[src/rtl/pscb_cfg_loader.sv]
// Configuration loader for the PSCB pass-generation tree.
// Streams WORD_W-bit words into a staging image and commits the whole image
// atomically to the active outputs once the network is no longer held busy.
module pscb_cfg_loader #(
  parameter int unsigned INPUTS = 128,
  parameter int unsigned DATA_W = 8,
  parameter int unsigned WORD_W = 32,
  localparam int unsigned NODES  = INPUTS / 2,
  localparam int unsigned STAGES = $clog2(INPUTS),
  localparam int unsigned CFG_W  = NODES * STAGES,
  localparam int unsigned WORDS  = (CFG_W + WORD_W - 1) / WORD_W,
  localparam int unsigned CNT_W  = (WORDS > 1) ? $clog2(WORDS) : 1
) (
  input  logic              i_clk,
  input  logic              i_rst_n,
  input  logic              i_start,
  input  logic [DATA_W-1:0] i_pass_start,
  input  logic              i_valid,
  input  logic [WORD_W-1:0] i_word,
  output logic              o_ready,
  input  logic              i_abort,
  input  logic              i_hold,
  output logic [CFG_W-1:0]  o_scb,
  output logic [DATA_W-1:0] o_pass_start,
  output logic              o_cfg_valid,
  output logic              o_busy,
  output logic              o_err
);

  localparam logic [CNT_W-1:0] LastCnt = CNT_W'(WORDS - 1);

  typedef enum logic [1:0] {
    StIdle,
    StLoad,
    StPend
  } state_e;

  state_e             state_q;
  logic [CNT_W-1:0]   cnt_q;
  logic [CFG_W-1:0]   stg_q, stg_d;
  logic [DATA_W-1:0]  idx_q, idx_d;

  logic start_ok;
  logic start_acc;
  logic word_acc;

  // Index must address a real network input; wider encodings are rejected.
  assign start_ok  = 32'(i_pass_start) < INPUTS;
  assign start_acc = (state_q == StIdle) && i_start && start_ok;
  // Abort wins over a word offered in the same cycle.
  assign word_acc  = (state_q == StLoad) && i_valid && !i_abort;

  assign o_ready = (state_q == StLoad);
  assign o_busy  = (state_q != StIdle);

  // Staging next-state: capture index on start, write the addressed word slice.
  // Only bits below CFG_W exist, so the tail of an oversized final word is dropped.
  always_comb begin
    stg_d = stg_q;
    idx_d = idx_q;
    if (start_acc) begin
      idx_d = i_pass_start;
    end
    if (word_acc) begin
      for (int b = 0; b < int'(CFG_W); b++) begin
        if (cnt_q == CNT_W'(b / int'(WORD_W))) begin
          stg_d[b] = i_word[b % int'(WORD_W)];
        end
      end
    end
  end

  // Staging storage is deliberately not reset; it is only observed after a full load.
  always_ff @(posedge i_clk) begin
    stg_q <= stg_d;
    idx_q <= idx_d;
  end

  // Control FSM with registered active outputs and status pulses.
  always_ff @(posedge i_clk or negedge i_rst_n) begin
    if (!i_rst_n) begin
      state_q      <= StIdle;
      cnt_q        <= '0;
      o_scb        <= '0;
      o_pass_start <= '0;
      o_cfg_valid  <= 1'b0;
      o_err        <= 1'b0;
    end else begin
      o_cfg_valid <= 1'b0;
      o_err       <= 1'b0;
      unique case (state_q)
        StIdle: begin
          if (i_start) begin
            if (start_ok) begin
              cnt_q   <= '0;
              state_q <= StLoad;
            end else begin
              o_err <= 1'b1;
            end
          end
        end
        StLoad: begin
          if (i_abort) begin
            cnt_q   <= '0;
            state_q <= StIdle;
          end else if (i_valid) begin
            // Counter saturates at the last word instead of wrapping.
            if (cnt_q == LastCnt) begin
              state_q <= StPend;
            end else begin
              cnt_q <= cnt_q + CNT_W'(1);
            end
          end
        end
        StPend: begin
          if (i_abort) begin
            cnt_q   <= '0;
            state_q <= StIdle;
          end else if (!i_hold) begin
            o_scb        <= stg_q;
            o_pass_start <= idx_q;
            o_cfg_valid  <= 1'b1;
            cnt_q        <= '0;
            state_q      <= StIdle;
          end
        end
        default: begin
          cnt_q   <= '0;
          state_q <= StIdle;
        end
      endcase
    end
  end

endmodule

[config.mk]
export PLATFORM = ihp-sg13g2
export DESIGN_NAME = pscb_cfg_loader
export DESIGN_NICKNAME = d
export VERILOG_FILES = /design/src/rtl/pscb_cfg_loader.sv
export SDC_FILE = /design/constraint.sdc
export NUM_CORES = 1
export LEC_CHECK = 0
export BUFFER_PORTS_ARGS = -buffer_cell sg13g2_buf_2
export CAP_MARGIN = 15
export CORE_MARGIN = 18
export CORE_UTILIZATION = 62
export CTS_BUF_LIST = sg13g2_buf_8
export DETAILED_ROUTE_END_ITERATION = 12
export PLACE_DENSITY = 0.95
export RECOVER_POWER = 25
export SYNTH_ARGS = -nofsm -noshare
export SYNTH_HDL_FRONTEND = slang
export SYNTH_SLANG_ARGS = --single-unit
[constraint.sdc]
create_clock -name i_clk -period 3 [get_ports i_clk]
set_input_delay 0.3 -clock i_clk [delete_from_list [all_inputs] [get_ports i_clk]]
set_output_delay 0.3 -clock i_clk [all_outputs]
set_load 0.02 [all_outputs]
Yosys cells after proc, flatten, opt, wreduce, memory -nomap -nowiden. Cells that the tools add are included.

Reduce and logical (&&, ||, !) cells: 25. Mux-type cells: 22. Add/sub/neg operators: 1. $lt $le $gt $ge: 1. Eq/ne operators: 21. Bitwise logic cells: 2.

Operators with widths (count): 4-bit 2-to-1 mux (7); 2-bit AND reduction (14); 4-bit == test, second input constant (6); 4-bit by 3-bit == test with 1-bit output, second input constant (4); 2-bit 2-to-1 mux (7); 4-bit one-hot mux with 3 select lines (1); 5-bit AND reduction (2); 4-bit by 2-bit == test with 1-bit output, second input constant (2); 8-bit less-than comparator, second input constant (1); 1-bit 2-to-1 mux (6); 3-bit inequality test, second input constant (2); 2-bit one-hot mux with 3 select lines (1); 4-bit by 1-bit adder with 4-bit output, second input constant (1); 4-bit by 1-bit == test with 1-bit output, second input constant (1); 1-bit logical AND (4); 4-bit logical NOT (1); 2-bit inequality test, second input constant (2); 3-bit by 1-bit inequality test with 1-bit output, second input constant (1); 3-bit by 2-bit inequality test with 1-bit output, second input constant (1); 3-bit AND reduction (1); 2-bit by 1-bit == test with 1-bit output, second input constant (1); 2-bit == test, second input constant (1); 2-bit logical NOT (1); 1-bit inverter (2); other kinds (2) (2).

Output and inout port bits: 460. Input port bits: 46. Flip-flop bits (word level): 920.

Depth between registers and ports, before layout.
Word-level depth: 5. Gate-level depth with buffers: 9. Mapped depth without buffers: 5.

Worst setup path before layout. OpenSTA, ideal clock, no wires.

Kind: input to register. From: in i_valid. To: reg stg_q[100]. Cell stages on the path: 8. Arrival time: 1.138 ns. Data required time: 2.878 ns. Slack: 1.740 ns. Setup time: 0.122 ns. Cell sequence: buf_8 inv_2 nor3_2 buf_8 and4_1 buf_8 buf_16 mux2_1.

Cells in the longest elaborated chain, start to end: 3.

RTL lines: start: declaration (RTL line 18) `input logic i_valid,`; 1-bit logical AND (2 in a row) (RTL line 51) `assign word_acc = (state_q == StLoad) && i_valid && !i_abort;`; 2-bit AND reduction (no source line); end signal: assignment (RTL line 75) `stg_q <= stg_d;`; end: declaration (RTL line 40) `logic [CFG_W-1:0] stg_q, stg_d;`.

No other way between the ends. A chain may end at the register's enable or synchronous reset.

Worst setup path after layout.
From: reg state_q[1]. To: reg stg_q[179].

Cells in the longest elaborated chain, start to end: 4.

RTL lines: start: declaration (RTL line 38) `state_e state_q;`; start signal: assignment (RTL line 82) `state_q <= StIdle;`; start signal: assignment (RTL line 96) `state_q <= StLoad;`; start signal: assignment (RTL line 105) `state_q <= StIdle;`; 2-bit by 1-bit == test with 1-bit output (RTL line 51); 1-bit logical AND (2 in a row) (RTL line 51); 2-bit AND reduction (no source line).

No other way between the ends.

==> metrics.csv <==
stage,metric,value,unit
yosys,syn avg cell area,31.5,sq um
sta,final setup fails,0,
sta,pin slew with the least headroom to its limit,865,ps
detailed_routing,Pre-Repair DR Iteration Count,5,
sta,crit path time final,2140,ps
sta,RSZ-0062 raised after global routing,no,
worst_setup_path,Reg2Reg Launch Point,state_q[1],
yosys,Simple-Gate Fraction of Synth Area,0.680,%
layout,"most common cell after layout, fill and taps aside",dfrbpq_1,
layout,Layout Nets,3334,
detailed_routing,initial drt markers,1189,
sta,Hold WS,64.5,ps
yosys,"Top FF cell, synth",dfrbpq_1,
global_routing,layer with the highest usage,Metal2,
yosys,post-synthesis mux area share,25.3,%
layout,post-route insts no fill,3301,
layout,area grow syn2layout,16.7,%
global_routing,initial antenna violation count,0,
layout,filler instances,3518,
global_routing,grt ovf,0,
placed_design,DP Wirelength,106,mm
global_routing,largest net degree at the start of global routing,17,
clock_tree,Clock Tree Root,buf_8,
sta,FMAX,0.466,GHz
sta,setup TNS,0,ps
detailed_routing,DR DRC count,0,
yosys,compound-gate portion of the synthesized area,0.144,%
yosys,sequential-to-total area share from yosys stat,68.9,%
power_and_ir_drop,LEAKAGE,2410,nW
placed_design,placed insts,3116,
placed_design,routability cong.,0.618,
floorplan,die width,361,microns
yosys,largest family of logic cells by synthesized area,multiplexers,
worst_setup_path,CP Capture Type,register,
clock_tree,clock-pin slew on the worst setup and hold paths,30,ps
outcome,failing checks,fanout limit,
worst_setup_path,CP arrival,2460,ps
floorplan,Rows,85,
worst_setup_path,crit path kind,reg -> reg,
worst_setup_path,crit-path max FO,8,
detailed_routing,routed len/inst,43.5,microns
floorplan,number of tap instances,0,
yosys,area share of xor/xnor cells in the synthesized design,0.0222,%
layout,share of layout cells above drive strength 1,20.3,%
floorplan,die footprint,0.130,sq mm
clock_tree,maximum clock path buffer count,4,
floorplan,Starting Density,62.7,%
detailed_routing,DR WL Metal3,67.9,mm
detailed_routing,final WL,143,mm
yosys,Yosys warning count,1,
clock_tree,CTS Sinks,920,
global_routing,total track usage,14.0,%
yosys,mapped cell area,0.0654,sq mm
placed_design,IO buf count,505,
detailed_routing,Metal2 WL,71.9,mm
outcome,outcome,"finished, violations left",
clock_tree,CTS buffer count,165,
yosys,"FF+latch count, synth",920,
yosys,Mapped Cells,2077,
sta,period utilisation layout,71.5,%
detailed_routing,Metal4 wire len,3.50,mm
layout,Final Core Density,73.2,%
worst_setup_path,worst setup path endpoint,stg_q[179],
sta,max-fanout violation count,1,
layout,"commonest cells after routing, fill and taps aside","dfrbpq_1, mux2_1, buf_2, tiehi, buf_1",
floorplan,I/O pin cnt,506,
power_and_ir_drop,pwr dens,336,mW/mm^2
clock_tree,CTS H-Tree Depth,5,
worst_setup_path,CP required,3320,ps
clock_tree,"Clk Latency, worst-skew pair",440,ps
global_routing,GRT Metal3 Usage,23.6,%
global_routing,vias in the first global route,22600,
global_routing,Metal4 usage,0.371,%
min_path,HP Class,in -> reg,
clock_tree,CTS tree,done,
sta,Max Clock Skew,14.3,ps
global_routing,first-pass GRT wire length,205,mm
power_and_ir_drop,Max rail drop VDD,4.09,mV
worst_setup_path,Worst setup SP type,register,
detailed_routing,post-route ant nets,0,
layout,antenna diode count,0,
floorplan,CORE AREA,0.104,sq mm
worst_setup_path,launch point of the critical path,state_q[1],
worst_setup_path,flop2flop setup slack,860,ps
detailed_routing,via count,21000,
worst_setup_path,worst reg2reg path endpoint,stg_q[179],
run,max-cap viol count,0,
detailed_routing,vias per inst,6.37,
sta,Slew Limit Fails,0,
worst_setup_path,Worst R2R Path Depth,7,
floorplan,Die H,361,microns
sta,Fin. Hold Viols,0,
sta,slew margin rel.,65.5,%
global_routing,Metal2 usage,32.7,%
yosys,post-synthesis cell type count,28,
clock_tree,Post-CTS Setup Repair Bufs,0,
==> metal layers <==
metal	part of all wire (%)	vias to the layer above
Metal1	-	10000
Metal5	0.10	-
Metal4	2.4	12
Metal3	47	549
Metal2	50	10400
==> report_power, final <==
part / switching (mW) / internal, mW
combinational: 0.370 / 0.257
clock: 3.19 / 4.38
sequential: 0.222 / 17.2
total: 3.78 / 21.8
==> logic make-up after synthesis <==
logic type | Yosys count
mux | 911
flops | 920
xor+xnor | 1
compound gates | 9
other cells | 1
simple gates | 45
buf+inv | 190
==> sequential cells by signal, summed over array words and instances, names as in the netlist <==
register and count:
o_pass_start 8, idx_q 8, cnt_q 4, o_scb 448, o_cfg_valid 1, state_q 2, stg_q 448, o_err 1
==> worst min-delay path by stage <==
stage | start | to | slack [ps] | cells past startpoint
after CTS | i_pass_start[6] | idx_q[6] | 6 | 2
after global placement | idx_q[7] | idx_q[7] | 270 | 1
after global routing | i_pass_start[2] | idx_q[2] | 5 | 2
after floorplan | idx_q[7] | idx_q[7] | 250 | 1
final | i_pass_start[2] | idx_q[2] | 60 | 2
after detailed placement | idx_q[7] | idx_q[7] | 270 | 1
==> synth_stat cells (5+ instances only) <==
cell type | instances | share of area (%)
buf_16 | 24 | 1.7
inv_1 | 5 | 0.042
nand2_1 | 6 | 0.067
dfrbpq_1 | 920 | 69
nor2_1 | 6 | 0.067
buf_2 | 7 | 0.097
buf_8 | 33 | 1.2
and2_1 | 6 | 0.083
buf_4 | 54 | 1.2
buf_1 | 66 | 0.73
mux2_1 | 911 | 25
nand3_1 | 6 | 0.083
==> critical path: stages (launching register included) <==
cell and delay (ps):
dfrbpq_1 200, nand2b_2 150, nor3_2 200, buf_1 200
nand3_1 580, buf_1 250, buf_1 240, mux2_1 190
==> area by class of cell <==
class                           count  area [sq um]  area share [%]
Inverter                            6          34.5          0.0452
Clock buffer                      178          4200            5.50
Tie cell                          456          3310            4.34
Multi-Input combinational cell    966         17100            22.4
Timing Repair Buffer              773          6620            8.67
Clock inverter                      2          16.3          0.0214
Sequential cell                   920         45100            59.0
==> metrics by stage <==
step | instance area [sq um] | total power [mW] | setup slack, ps
3_3_place_gp | 72200 | 18.1 | 842
2_1_floorplan | 68700 | 17.8 | 1740
3_5_place_dp | 72200 | 18.1 | 799
5_1_grt | 76300 | 26.1 | 783
4_1_cts | 76500 | 25.5 | 908
6_report | 76300 | 25.6 | 856
==> repair_timing <==
| item | in CTS | in global routing |
|---|---|---|
| hold buffers | 4 | 1 |
| hold endpoints to repair | 3 | 1 |
| gates resized for setup | 0 | 0 |
(Power assumes the default switching activity.)
